<file path="src/rtl/mem_port_arbiter_pkg.sv">
// +----------------------------------------------------------------------------+
// | mem_port_arbiter_pkg: shared widths and constants for the RAM arbiter      |
// | Rev 1.0                                                                     |
// +----------------------------------------------------------------------------+
`default_nettype none

package mem_port_arbiter_pkg;

  localparam int DATA_W_DEF     = 8;
  localparam int ADDR_W_DEF     = 10;
  localparam int STARVE_MAX_DEF = 4;
  localparam int CNT_W          = 4;

  typedef enum logic [1:0] {
    SRC_IDLE = 2'd0,
    SRC_PIPE = 2'd1,
    SRC_EXT  = 2'd2
  } ram_src_e;

endpackage

`default_nettype wire

</file>
<file path="src/rtl/mem_port_arbiter_starve_cnt.sv">
// +----------------------------------------------------------------------------+
// | mem_arb_starve_cnt: saturating count of cycles the external port waited    |
// | Rev 1.0                                                                     |
// +----------------------------------------------------------------------------+
`default_nettype none

module mem_arb_starve_cnt
  import mem_port_arbiter_pkg::*;
#(
  parameter int MAX = STARVE_MAX_DEF
) (
  input  logic             clk_i,
  input  logic             rst_ni,
  input  logic             clr_i,
  input  logic             inc_i,
  output logic [CNT_W-1:0] cnt_o,
  output logic             at_max_o
);

  localparam logic [CNT_W-1:0] C_MAX = CNT_W'(MAX);

  logic [CNT_W-1:0] cnt_q, cnt_d;

  assign at_max_o = (cnt_q == C_MAX);
  assign cnt_o    = cnt_q;

  // Clear dominates; increment stops once the limit is reached.
  always_comb begin
    cnt_d = cnt_q;
    if (clr_i) begin
      cnt_d = '0;
    end else if (inc_i && !at_max_o) begin
      cnt_d = cnt_q + 1'b1;
    end
  end

  always_ff @(posedge clk_i or negedge rst_ni) begin
    if (!rst_ni) begin
      cnt_q <= '0;
    end else begin
      cnt_q <= cnt_d;
    end
  end

endmodule

`default_nettype wire

</file>
<file path="src/rtl/mem_port_arbiter.sv">
// +----------------------------------------------------------------------------+
// | mem_port_arbiter: shares the data RAM between the MEM stage and an external|
// | req/gnt port, forcing a one-cycle pipeline stall after a bounded wait.     |
// | Rev 1.0                                                                     |
// +----------------------------------------------------------------------------+
`default_nettype none

module mem_port_arbiter
  import mem_port_arbiter_pkg::*;
#(
  parameter int DATA_W     = DATA_W_DEF,
  parameter int ADDR_W     = ADDR_W_DEF,
  parameter int STARVE_MAX = STARVE_MAX_DEF
) (
  input  logic              clk_i,
  input  logic              rst_ni,
  input  logic              pipe_req_i,
  input  logic              pipe_write_i,
  input  logic [ADDR_W-1:0] pipe_addr_i,
  input  logic [DATA_W-1:0] pipe_wdata_i,
  output logic [DATA_W-1:0] pipe_rdata_o,
  output logic              pipe_stall_o,
  input  logic              ext_req_i,
  input  logic              ext_write_i,
  input  logic [ADDR_W-1:0] ext_addr_i,
  input  logic [DATA_W-1:0] ext_wdata_i,
  output logic              ext_gnt_o,
  output logic              ext_rvalid_o,
  output logic [DATA_W-1:0] ext_rdata_o,
  output logic              ram_we_o,
  output logic [ADDR_W-1:0] ram_addr_o,
  output logic [DATA_W-1:0] ram_wdata_o,
  input  logic [DATA_W-1:0] ram_rdata_i
);

  logic             ext_sel, pipe_sel, at_max;
  logic [CNT_W-1:0] starve_cnt;
  ram_src_e         src;

  logic              ext_rvalid_q, ext_rvalid_d;
  logic [DATA_W-1:0] ext_rdata_q, ext_rdata_d;

  // Gating with rst_ni keeps the RAM quiet the moment reset drops.
  assign ext_sel  = rst_ni & ext_req_i & (~pipe_req_i | at_max);
  assign pipe_sel = rst_ni & pipe_req_i & ~ext_sel;

  assign ext_gnt_o    = ext_sel;
  assign pipe_stall_o = pipe_req_i & ext_sel;
  assign pipe_rdata_o = ram_rdata_i;

  mem_arb_starve_cnt #(
    .MAX (STARVE_MAX)
  ) u_starve_cnt (
    .clk_i    (clk_i),
    .rst_ni   (rst_ni),
    .clr_i    (ext_sel | ~ext_req_i),
    .inc_i    (ext_req_i & ~ext_sel),
    .cnt_o    (starve_cnt),
    .at_max_o (at_max)
  );

  always_comb begin
    src = SRC_IDLE;
    if (ext_sel) begin
      src = SRC_EXT;
    end else if (pipe_sel) begin
      src = SRC_PIPE;
    end
  end

  always_comb begin
    ram_we_o    = 1'b0;
    ram_addr_o  = pipe_addr_i;
    ram_wdata_o = pipe_wdata_i;
    case (src)
      SRC_EXT: begin
        ram_we_o    = ext_write_i;
        ram_addr_o  = ext_addr_i;
        ram_wdata_o = ext_wdata_i;
      end
      SRC_PIPE: ram_we_o = pipe_write_i;
      default:  ram_we_o = 1'b0;
    endcase
  end

  always_comb begin
    ext_rvalid_d = ext_sel & ~ext_write_i;
    ext_rdata_d  = ext_rvalid_d ? ram_rdata_i : ext_rdata_q;
  end

  always_ff @(posedge clk_i or negedge rst_ni) begin
    if (!rst_ni) begin
      ext_rvalid_q <= 1'b0;
      ext_rdata_q  <= '0;
    end else begin
      ext_rvalid_q <= ext_rvalid_d;
      ext_rdata_q  <= ext_rdata_d;
    end
  end

  assign ext_rvalid_o = ext_rvalid_q;
  assign ext_rdata_o  = ext_rdata_q;

  logic unused_cnt;
  assign unused_cnt = ^starve_cnt;

endmodule

`default_nettype wire

</file>
<file path="config.mk">
export PLATFORM = ihp-sg13g2
export DESIGN_NAME = mem_port_arbiter
export DESIGN_NICKNAME = d
export VERILOG_FILES = /design/src/rtl/mem_port_arbiter_pkg.sv /design/src/rtl/mem_port_arbiter_starve_cnt.sv /design/src/rtl/mem_port_arbiter.sv
export SDC_FILE = /design/constraint.sdc
export NUM_CORES = 1
export LEC_CHECK = 0
export BUFFER_PORTS_ARGS = -buffer_cell sg13g2_buf_4
export CAP_MARGIN = 40
export CORE_AREA = 20 20 83 86
export CTS_CLUSTER_SIZE = 5
export DETAILED_ROUTE_END_ITERATION = 6
export DIE_AREA = 0 0 103 106
export PLACE_DENSITY = 0.79
export SLEW_MARGIN = 20
export SYNTH_ARGS = -nofsm -noshare
export SYNTH_HDL_FRONTEND = slang
export SYNTH_SLANG_ARGS = --single-unit
export TNS_END_PERCENT = 10
</file>
<file path="constraint.sdc">
create_clock -name clk_i -period 3.4 [get_ports clk_i]
set_clock_uncertainty 0.15 [all_clocks]
set_input_delay 0.17 -clock clk_i [delete_from_list [all_inputs] [get_ports clk_i]]
set_output_delay 0.17 -clock clk_i [all_outputs]
set_load 0.02 [all_outputs]
</file>
# [Word-level counts from Yosys, hierarchy flattened]
# Cells that the tools add are included.
[op_classes] n_eq_ne=3 n_bitwise=13 n_mux=7 reduce_logical=3 addsub=1
[ops] cell="two-way mux 10 bit" n=1
[ops] cell="two-way mux 4 bit" n=2
[ops] cell="two-way mux 8 bit" n=1
[ops] cell="bitwise AND 1 bit" n=7
[ops] cell="adder 4 x 1 -> 4 bit, second input constant" n=1
[ops] cell="== test 4 x 3 -> 1 bit, second input constant" n=1
[ops] cell="inverter 1 bit" n=4
[ops] cell="== test 2 x 1 -> 1 bit, second input constant" n=1
[ops] cell="== test 2 bit, second input constant" n=1
[ops] cell="two-way mux 2 bit" n=1
[ops] cell="OR 1 bit" n=2
[ops] cell="case mux 1 bit (2 select lines)" n=1
[ops] cell="nonzero test 2 bit" n=1
[ops] cell="logical AND 1 bit" n=1
[ops] cell="logical NOT 1 bit" n=1
[ops] cell="two-way mux 1 bit" n=1
[totals] out_inout_bits=38 regBits=13 in_bits=50 wordCells=30

# [Logic depth before layout (Yosys ltp)]
# Gate-level depths: netlist of the first run.
[logic_depth] depth_word=9 depth_mapped=6 depth_no_buf=4

# [Modules after synthesis]
# A second synthesis of the first run with hierarchy kept.
[unflattened] cells_unflattened=75 hier_area_um2=1487.8
[modules_own_cells] mod="mem_port_arbiter" seq_area_each_um2=440.9 cells_per_inst=56 n_inst=1 area_each_um2=1143.1
[modules_own_cells] mod="mem_arb_starve_cnt" seq_area_each_um2=196.0 cells_per_inst=19 n_inst=1 area_each_um2=344.7

# [Least setup slack after synthesis of the first run]
# OpenSTA, ideal clock, no wires.
[synth_timing] kind="flip-flop to output port" from="reg u_starve_cnt.cnt_q[1] (netlist: u_starve_cnt.cnt_o[1])" to="out ram_addr_o[7]" t_required_ns=3.080 slack_ns=2.134 t_arrival_ns=0.946 path_buffers=2 path_stages_with_launch=7 cell_sequence="dfrbpq_1 -> or2_1 -> o21ai_1 -> nand3_1 -> buf_4 -> buf_8 -> mux2_1"
[synth_via] elab_chain_len=9
[synth_rtl] element="start, declared" line_no="mem_port_arbiter_starve_cnt.sv:22" rtl="logic [CNT_W-1:0] cnt_q, cnt_d;"
[synth_rtl] element="start signal, assigned" line_no="mem_port_arbiter_starve_cnt.sv:41" rtl="cnt_q <= cnt_d;"
[synth_rtl] element="== test 4 x 3 -> 1 bit (*)" line_no="mem_port_arbiter_starve_cnt.sv:24" rtl="assign at_max_o = (cnt_q == C_MAX);"
[synth_rtl] element="OR 1 bit (*)" line_no="mem_port_arbiter.sv:44" rtl="assign ext_sel = rst_ni & ext_req_i & (~pipe_req_i | at_max);"
[synth_rtl] element="bitwise AND 1 bit (*)" line_no="mem_port_arbiter.sv:44"
[synth_rtl] element="inverter 1 bit" line_no="mem_port_arbiter.sv:45" rtl="assign pipe_sel = rst_ni & pipe_req_i & ~ext_sel;"
[synth_rtl] element="bitwise AND 1 bit" line_no="mem_port_arbiter.sv:45"
[synth_rtl] element="two-way mux 1 bit" line_no="mem_port_arbiter.sv:66" rtl="end else if (pipe_sel) begin"
[synth_rtl] element="two-way mux 2 bit (*)" line_no="mem_port_arbiter.sv:64" rtl="if (ext_sel) begin"
[synth_rtl] element="== test 2 bit (*)" line_no="mem_port_arbiter.sv:75" rtl="case (src)"
[synth_rtl] element="two-way mux 10 bit (*)" line_no="mem_port_arbiter.sv:75"
[synth_rtl] element="end, declared" line_no="mem_port_arbiter.sv:31" rtl="output logic [ADDR_W-1:0] ram_addr_o,"
# Mark *: on every way between the ends. The rest lies on a longest branch, timed or not.

# [Worst setup path after layout of the first run]
[layout_timing] from="reg u_starve_cnt.cnt_q[1] (netlist: u_starve_cnt.cnt_o[1])" to="out ram_wdata_o[2]"
[layout_via] elab_chain_len=9
[layout_rtl] element="== test 4 x 3 -> 1 bit (*)" line_no="mem_port_arbiter_starve_cnt.sv:24"
[layout_rtl] element="OR 1 bit (*)" line_no="mem_port_arbiter.sv:44"
[layout_rtl] element="bitwise AND 1 bit (*)" line_no="mem_port_arbiter.sv:44"
[layout_rtl] element="inverter 1 bit" line_no="mem_port_arbiter.sv:45"
[layout_rtl] element="bitwise AND 1 bit" line_no="mem_port_arbiter.sv:45"
[layout_rtl] element="two-way mux 1 bit" line_no="mem_port_arbiter.sv:66"
[layout_rtl] element="two-way mux 2 bit (*)" line_no="mem_port_arbiter.sv:64"
[layout_rtl] element="== test 2 bit (*)" line_no="mem_port_arbiter.sv:75"
[layout_rtl] element="two-way mux 8 bit (*)" line_no="mem_port_arbiter.sv:75"
[layout_rtl] element="end, declared" line_no="mem_port_arbiter.sv:32" rtl="output logic [DATA_W-1:0] ram_wdata_o,"
# Marks and branches as above.

==> results of run 1 <==
[worst max path at each step]
stage               slack (ps)              to             startpoint
floorplan                 2130   ram_addr_o[7]  u_starve_cnt.cnt_o[1]
global placement          1880   ram_addr_o[0]  u_starve_cnt.cnt_o[1]
detailed placement        1840  ram_wdata_o[2]  u_starve_cnt.cnt_o[1]
CTS                       1610  ram_wdata_o[2]  u_starve_cnt.cnt_o[1]
global route              1480  ram_wdata_o[7]  u_starve_cnt.cnt_o[1]
finish                    1620  ram_wdata_o[2]  u_starve_cnt.cnt_o[1]
[report_power, final]
| group | internal (mW) | switching, mW |
|---|---|---|
| Clock | 0.0186 | 0.0303 |
| Sequential | 0.233 | 0.00924 |
| Combinational | 0.0869 | 0.0565 |
[final cells by class]
class                      instances  area, um2  share of cell area, %
clock buffer                       3      27.22                  1.011
clock inverter                     1      5.443                 0.2023
inverter                           4      21.77                 0.8092
multi-input combinational         50      700.4                  26.03
sequential                        13      636.9                  23.67
timing repair buffer              92       1299                  48.28
[sequential cells by signal, summed over array words and instances (netlist names)]
| signal | flops |
|---|---|
| ext_rvalid_o | 1 |
| u_starve_cnt.cnt_o | 4 |
| ext_rdata_o | 8 |
[per-layer routing]
| metal | vias up | share of wire, % | GRT usage (%) |
|---|---|---|---|
| Metal1 | 449 | - | - |
| Metal2 | 428 | 75 | 23.13 |
| Metal3 | 16 | 24 | 6.221 |
| Metal4 | 0 | 1.2 | 0 |
| Metal5 | - | 0 | 0 |
[cell families after synthesis]
logic type	count (synthesis)	synth area share, %
AO/OA/AOI/OAI	6	3.717
multiplexers	26	32.22
flip-flops	13	43.49
buffers and inverters	15	8.674
AND/OR/NAND/NOR	16	9.913
XOR/XNOR	2	1.983
[layout by cell type, fill, tap and decap left out]
master,synthesis,routed
a21oi_1,2,2
and2_1,1,1
and4_1,1,1
buf_1,8,5
buf_2,1,3
buf_4,1,87
dfrbpq_1,13,13
inv_1,4,5
mux2_1,26,26
nand2_1,1,1
nand2b_1,1,1
nand3_1,3,3
nand4_1,2,2
nor2_1,4,4
nor2b_1,1,1
nor3_1,1,1
o21ai_1,4,4
or2_1,1,1
xnor2_1,1,1
xor2_1,1,1
[per-stage QoR]
step	power [mW]	worst slack (ps)	util, %
floorplan	0.3013	2134	-
global placement	0.3888	1881	70.43
detailed placement	0.3921	1839	70.43
CTS	0.4391	1611	71.30
global route	0.4529	1477	71.30
finish	0.4349	1621	71.30
==> impl_metrics.tcl, run 1 <==
set metrics [dict create \
    dpl.cell_count 159 \
    place_congestion 0.4866 \
    drt.antenna.violating_nets 0 \
    setup_violations 0 \
    cp-start-kind "register" \
    synth_top_cell_area_share_pct 43.49 \
    hold_ws_ps 27.38 \
    metal4WireLength_um 62 \
    tns_ps 0 \
    drv_fanout 0 \
    ys.warnings.count 1 \
    grt_pass1_vias 907 \
    fin_crit_sh_pct 52.31 \
    worst_path_largest_cell_delay_ps 240 \
    drcViolationCount 0 \
    antenna_found_initial 0 \
    grt_usage_pct 6.666 \
    yosysSeqAreaShare_pct 43.49 \
    hp-class "input pin to register" \
    synth-main-ff-cell "dfrbpq_1" \
    synth.cell_area_um2 1464 \
    crit_arrival_ps 1460 \
    clk_latency_ps 180 \
    drt_iter0_drc 62 \
    ctsHoldBuffers 0 \
    synth.distinct_cells 21 \
    rsz0062_at_grt "false" \
    crit_chain "or2_1 -> o21ai_1 -> nand3_1 -> buf_1 -> mux2_1 -> buf_4" \
    h-tree-depth 1 \
    synth_top_area_cell "dfrbpq_1" \
    final_area_um2 2691 \
    cp_num_buf_inv 2 \
    end_kind "primary output" \
    grt_pass1_wl_mm 7.430 \
    whs_endpoint "ext_rdata_o[3]" \
    postCtsSetupRepairBufs 0 \
    drive_gt1_share_pct 55.21 \
    cts_sinks 13 \
    ys_seq_elements 13 \
    r2r_start "u_starve_cnt.cnt_o[1]" \
    reg2reg_depth 5 \
    viasPerCell 5.479 \
    first_pass_iters 4 \
    worstSetupPathType "register to primary output" \
    vias 893 \
    synth_nets 128 \
    wl_metal3_mm 1.290 \
    clk_pin_slew_ps 80 \
    synthCells 78 \
    syn_area_per_cell_um2 18.77 \
    slew_viol_final 0 \
    io_pins 88 \
    p_leak_nw 99.35 \
    ys_top_cells_by_count "mux2_1, dfrbpq_1, buf_1" \
    ir_drop_v 0.001417 \
    crit_fanout 8 \
    diodes 0 \
    root_buffer "buf_2" \
    cp_slowest_cell "dfrbpq_1" \
    fmax_mhz 562.3 \
    port_buffers 87 \
    nWellTaps 0 \
    r2r_slack_ps 1920 \
    max-cap-violations 0 \
    cp.required_ps 3080 \
    dieArea_um2 10920 \
    min-delay-start "ram_rdata_i[3]" \
    cp_top_family "simple AND/OR/NAND/NOR gates" \
    ctsResizeCount 0 \
    relSlewSlack_pct 88.85 \
    synth.most_common_cell "mux2_1" \
    cts_tree "done" \
    crit_cells 6 \
    numCtsBuffers 3 \
    power_density_nw_per_um2 161.6 \
    coreArea_um2 3774 \
    placed_area_um2 2658 \
    synthTopCellsByArea "dfrbpq_1, mux2_1, buf_1" \
    tightest_slew_ps 279.5 \
    routed_wl_mm 5.324 \
    fin_cells 163 \
    outcome "finished clean" \
    post-dp-hpwl_mm 4.866 \
    start_util_pct 38.80 \
    wl_per_cell_um 32.66 \
    finalNetCount 214 \
    hold_violations 0 \
    wl_metal2_mm 3.971 \
    finalCriticalPeriod_ps 1779 \
    grt-ovfl-total 0 \
    whs_path_depth 2 \
    area_delta_synth_final_pct 83.77 \
    chipHeight_um 106 \
    grt_max_degree 9 \
    fillers 159 \
    timing.rr.end "ext_rdata_o[2]" \
    clockBufferDepth 2 \
    die_w_um 103 \
    row_count 16 \
]
(Power assumes the default switching activity.)
==> run 2: changes to the inputs <==
--- a/config.mk
+++ b/config.mk
@@ -7,11 +7,11 @@
 export LEC_CHECK = 0
 export BUFFER_PORTS_ARGS = -buffer_cell sg13g2_buf_4
 export CAP_MARGIN = 40
-export CORE_AREA = 20 20 83 86
+export CORE_MARGIN = 20
+export CORE_UTILIZATION = 35
 export CTS_CLUSTER_SIZE = 5
 export DETAILED_ROUTE_END_ITERATION = 6
-export DIE_AREA = 0 0 103 106
-export PLACE_DENSITY = 0.79
+export PLACE_DENSITY = 0.78
 export SLEW_MARGIN = 20
 export SYNTH_ARGS = -nofsm -noshare
 export SYNTH_HDL_FRONTEND = slang
==> constraint.sdc (replaced) <==
create_clock -name clk_i -period 1.5 [get_ports clk_i]
set_clock_uncertainty 0.15 [all_clocks]
set_input_delay 0.075 -clock clk_i [delete_from_list [all_inputs] [get_ports clk_i]]
set_output_delay 0.075 -clock clk_i [all_outputs]
set_load 0.02 [all_outputs]
==> run 2 against run 1 <==
Clock-buffer cell count did not move. Critical path depth rose by 1. Core utilization rose by 5.0 points. Critical path type unchanged. Design area rose by 10%. Worst hold slack improved by 34 ps. Setup slack got worse by 1500 ps. Total power rose by 130%.
==> impl_metrics.tcl, run 2 (synthesized netlist as in run 1, its figures left out) <==
set metrics [dict create \
    outcome "finished clean" \
    clockBufferDepth 2 \
    cts_sinks 13 \
    multi_input_area_um2 700.4 \
    root_buffer "buf_2" \
    cp-start-kind "register" \
    grt_pass1_vias 1003 \
    port_buffers 87 \
    power.total_mw 1.018 \
    place_congestion 0.5203 \
    cp_num_buf_inv 3 \
    setup_violations 0 \
    finalNetCount 234 \
    grt-ovfl-total 0 \
    crit_top_cell "buf_4" \
    h-tree-depth 1 \
    fin_crit_sh_pct 93.72 \
    largest_register_ffs 8 \
    use_metal2_pct 23.91 \
    grt_usage_pct 7.003 \
    p_leak_nw 93.46 \
    fmax_mhz 711.3 \
    drive_gt1_share_pct 53.55 \
    worst_path_largest_cell_delay_ps 220 \
    cp_top_family "buffers and inverters" \
    post-route-util_pct 76.26 \
    clk_pin_slew_ps 80 \
    fin_ws_ps 94.14 \
    nWellTaps 0 \
    area.sequential_um2 644.1 \
    io_pins 88 \
    pre_cts_ws_ps 123.7 \
    area_delta_synth_final_pct 102.6 \
    row_count 16 \
    hp-class "input pin to register" \
    finalCriticalPeriod_ps 1406 \
    drv_fanout 0 \
    layout_commonest_cell "buf_4" \
    placed_area_um2 2674 \
    max-cap-violations 0 \
    use_metal4_pct 0 \
    wl_per_cell_um 30.92 \
    rsz0062_at_grt "true" \
    dieArea_um2 10960 \
    die_w_um 104.7 \
    numCtsBuffers 3 \
    routed_wl_mm 5.659 \
    cts_tree "done" \
    post-dp-hpwl_mm 4.912 \
    worstSetupPathType "register to primary output" \
    crit_fanout 5 \
    grt_max_degree 9 \
    drcViolationCount 0 \
    crit_arrival_ps 1180 \
    ir_drop_v 0.003178 \
    relSlewSlack_pct 90.78 \
    viasPerCell 5.328 \
    cp_slowest_cell "dfrbpq_2" \
    first_pass_iters 6 \
    grtUsagemetal3_pct 6.636 \
    chipHeight_um 104.7 \
    end_kind "primary output" \
    cp.required_ps 1270 \
    slew_viol_final 0 \
    drt.antenna.violating_nets 0 \
    antenna_found_initial 0 \
    crit_chain "or2_1 -> o21ai_1 -> nand3_1 -> buf_2 -> buf_4 -> mux2_1 -> buf_4" \
    vias 975 \
    start_util_pct 37.64 \
    power_density_nw_per_um2 343.1 \
    coreArea_um2 3890 \
    hold_violations 0 \
    drt_iter0_drc 82 \
    final_area_um2 2967 \
    fillers 163 \
    clk_latency_ps 180 \
    diodes 0 \
    layout_common_cells "buf_4, mux2_1, buf_1, dlygate4sd3_1, dfrbpq_1" \
    grt.busiest_layer "Metal2" \
    grt_pass1_wl_mm 7.920 \
    tightest_slew_ps 231.1 \
]
-- run 2: changes by cell type in the layout (fill, tap and decap cells not counted) --
cell / delta
dfrbpq_1: -4
dfrbpq_2: +4
dlygate4sd3_1: +10
buf_1: +6
buf_2: +1
buf_8: +1
buf_4: +2
-- run 2: area by class of cell --
cell class	count	share of cell area (%)
Inverter	4	0.7339
Multi-Input combinational cell	50	23.61
Clock buffer	3	0.9174
Sequential cell	13	21.71
Clock inverter	1	0.1835
Timing Repair Buffer	112	52.84
-- run 2: final timing paths --
kind,start,endpoint,slack (ps),depth (start not counted)
min,pipe_req_i,u_starve_cnt.cnt_o[0],60,3
max in group asynchronous,rst_ni,ext_rvalid_o,270,5
max reg2reg,u_starve_cnt.cnt_o[1],ext_rdata_o[6],110,6
min reg2reg,ext_rdata_o[6],ext_rdata_o[6],180,1
max,u_starve_cnt.cnt_o[1],ram_addr_o[3],90,7
min in group asynchronous,rst_ni,ext_rdata_o[7],290,2
-- run 2: worst min-delay path: stages --
cell and delay, ps:
buf_4 60, o21ai_1 180, nor2b_1 50
-- run 2: where the power goes --
group	switching (mW)	internal, mW
sequential	0.0201	0.530
clock	0.0700	0.0422
combinational	0.137	0.218
-- run 2: what timing repair did --
action	4_1_cts	5_1_grt
endpoints found under the hold margin	13	0
endpoints found under the setup margin	17	24
hold buffers	10	0
resized for setup	0	10
setup buffers	2	6
pin swaps	2	3
-- run 2: through the flow --
step                      setup TNS, ps  hold WS, ps  std cells
after global placement                0        111.0        161
after detailed placement              0        110.6        161
after CTS                             0        59.02        177
final                                 0        61.11        183
after global routing             -33.90        76.49        183
after floorplan                       0        22.01         78
-- run 2: layer usage --
metal | part of all wire (%) | wire (um)
Metal2 | 73 | 4121
Metal4 | 2.9 | 162
Metal3 | 24 | 1375
Metal5 | 0 | 0
==> run 3: changes to the inputs <==
--- a/config.mk
+++ b/config.mk
@@ -8,10 +8,11 @@
 export BUFFER_PORTS_ARGS = -buffer_cell sg13g2_buf_4
 export CAP_MARGIN = 40
 export CORE_MARGIN = 20
-export CORE_UTILIZATION = 35
+export CORE_UTILIZATION = 36
+export CTS_BUF_LIST = sg13g2_buf_2 sg13g2_buf_4 sg13g2_buf_8
 export CTS_CLUSTER_SIZE = 5
 export DETAILED_ROUTE_END_ITERATION = 6
-export PLACE_DENSITY = 0.78
+export PLACE_DENSITY = 0.8
 export SLEW_MARGIN = 20
 export SYNTH_ARGS = -nofsm -noshare
 export SYNTH_HDL_FRONTEND = slang
==> constraint.sdc (replaced) <==
create_clock -name clk_i -period 1.5 [get_ports clk_i]
set_clock_uncertainty 0.15 [all_clocks]
set_input_delay 0.3 -clock clk_i [delete_from_list [all_inputs] [get_ports clk_i]]
set_output_delay 0.3 -clock clk_i [all_outputs]
set_load 0.02 [all_outputs]
==> run 3 against run 2 <==
Critical path depth unchanged. Largest cell class unchanged. Combinational power up 4%. Worst hold slack better by 100 ps. Design area down 0.55%. Sequential share of layout area down 0.13 points. The flow now finishes with violations (setup timing). Sequential power down 0.7%. Clock power about the same. Clock-buffer cell count unchanged.
==> impl_metrics.tcl, run 3 (synthesized netlist as in run 1, its figures left out) <==
set metrics [dict create \
    dieArea_um2 10770 \
    diodes 0 \
    wl_per_cell_um 30.94 \
    p_leak_nw 92.10 \
    hold_violations 0 \
    use_metal2_pct 23.55 \
    antenna_found_initial 0 \
    grt_pass1_wl_mm 7.884 \
    chipHeight_um 103.8 \
    relSlewSlack_pct 91.19 \
    drt.antenna.violating_nets 0 \
    power_density_nw_per_um2 347.8 \
    cp.required_ps 1050 \
    use_metal4_pct 0 \
    r2r_start "u_starve_cnt.cnt_o[1]" \
    violations "setup timing" \
    post-dp-hpwl_mm 4.812 \
    rsz0062_at_grt "true" \
    timing.rr.end "ext_rdata_o[1]" \
    viasPerCell 5.154 \
    hold_ws_ps 163.4 \
    wl_metal2_mm 3.986 \
    numCtsBuffers 3 \
    power.total_mw 1.026 \
    clk_latency_ps 170 \
    row_count 16 \
    grt_pass1_vias 999 \
    crit_arrival_ps 1160 \
    post-route-util_pct 76.99 \
    fin_ws_ps -106.7 \
    grt-ovfl-total 0 \
    setup_violations 18 \
    end_kind "primary output" \
    ir_drop_v 0.002001 \
    io_pins 88 \
    port_buffers 87 \
    die_w_um 103.8 \
    clk_pin_slew_ps 70 \
    outcome "complete, but fails checks" \
    reg2reg_depth 7 \
    vias 902 \
    fin_crit_sh_pct 107.1 \
    ctsHoldBuffers 0 \
    routed_wl_mm 5.415 \
    metal4WireLength_um 63 \
    drt_iter0_drc 52 \
    tightest_slew_ps 220.9 \
    cts_tree "done" \
    pre_cts_ws_ps -18.34 \
    root_buffer "buf_2" \
    min-delay-start "ram_rdata_i[7]" \
    grt_max_degree 9 \
    grt_usage_pct 7.011 \
    hp-class "input pin to register" \
    place_congestion 0.5168 \
    slew_viol_final 0 \
    whs_endpoint "ext_rdata_o[7]" \
    layout_common_cells "buf_4, mux2_1, buf_8, dfrbpq_1, buf_1" \
    largest_register_ffs 8 \
    clockBufferDepth 2 \
    cts_sinks 13 \
    finalCriticalPeriod_ps 1607 \
    drv_fanout 0 \
    worstSetupPathType "register to primary output" \
    start_util_pct 38.21 \
    fmax_mhz 622.4 \
    whs_path_depth 2 \
    area_delta_synth_final_pct 101.5 \
    cp-start-kind "register" \
    r2r_slack_ps 120 \
    max-cap-violations 0 \
    wl_metal3_mm 1.365 \
    first_pass_iters 5 \
    crit_fanout 8 \
    drive_gt1_share_pct 54.86 \
    layout_commonest_cell "buf_4" \
    grt.busiest_layer "Metal2" \
    coreArea_um2 3832 \
    nWellTaps 0 \
    h-tree-depth 1 \
    finalNetCount 226 \
    grtUsagemetal3_pct 6.892 \
    drcViolationCount 0 \
    fillers 158 \
]
[run 3: cell count changes in the layout (fill, tap and decap cells not counted)]
| cell | delta |
|---|---|
| buf_4 | -15 |
| buf_8 | +15 |
| dlygate4sd3_1 | -10 |
| dfrbpq_1 | +4 |
| dfrbpq_2 | -4 |
| buf_1 | +1 |
| buf_2 | +1 |
| inv_1 | -1 |
| inv_2 | +1 |
[run 3: repair_timing]
item                                    CTS  global route
endpoints found under the setup margin   19            20
pin swaps                                 2             0
setup buffers                             3             0
resized for setup                        17             3
[run 3: power breakdown]
part | switching (mW) | total [mW] | internal (mW)
sequential | 0.0177 | 0.546 | 0.528
combinational | 0.140 | 0.370 | 0.229
clock | 0.0684 | 0.111 | 0.0422
[run 3: worst max-delay path, cell delays in order, from the launching register on]
cell and delay (ps):
dfrbpq_1 200, or2_1 120, o21ai_1 110, nand3_1 100, buf_4 110, buf_8 90, mux2_1 160, buf_8 90
[run 3: worst max path at each step]
stage          slack (ps)  cells past startpoint             startpoint        endpoint
5_1_grt              -220                      7  u_starve_cnt.cnt_o[0]  ram_wdata_o[3]
2_1_floorplan         100                      6  u_starve_cnt.cnt_o[1]   ram_addr_o[7]
3_5_place_dp          -20                      6  u_starve_cnt.cnt_o[1]   ram_addr_o[4]
4_1_cts              -100                      7  u_starve_cnt.cnt_o[0]  ram_wdata_o[3]
3_3_place_gp           20                      6             pipe_req_i   ram_addr_o[4]
6_report             -110                      7  u_starve_cnt.cnt_o[1]  ram_wdata_o[5]
[run 3: final cells by class]
class | instances | area, um2 | area share [%]
timing repair buffer | 104 | 1557 | 52.77
multi-input combinational | 50 | 700.4 | 23.74
sequential | 13 | 636.9 | 21.59
clock buffer | 3 | 27.22 | 0.9225
inverter | 4 | 23.59 | 0.7995
clock inverter | 1 | 5.443 | 0.1845
[run 3: stage by stage]
step | TNS (ps) | area [um2] | cells
2_1_floorplan | 0 | 1464 | 78
3_3_place_gp | 0 | 2732 | 168
3_5_place_dp | -41.99 | 2732 | 168
4_1_cts | -1454 | 2938 | 175
5_1_grt | -3866 | 2950 | 175
6_report | -1593 | 2950 | 175
[run 3: routing by layer]
layer,vias up,part of all wire [%]
Metal1,471,-
Metal3,16,25
Metal4,0,1.2
Metal5,-,0
Metal2,415,74
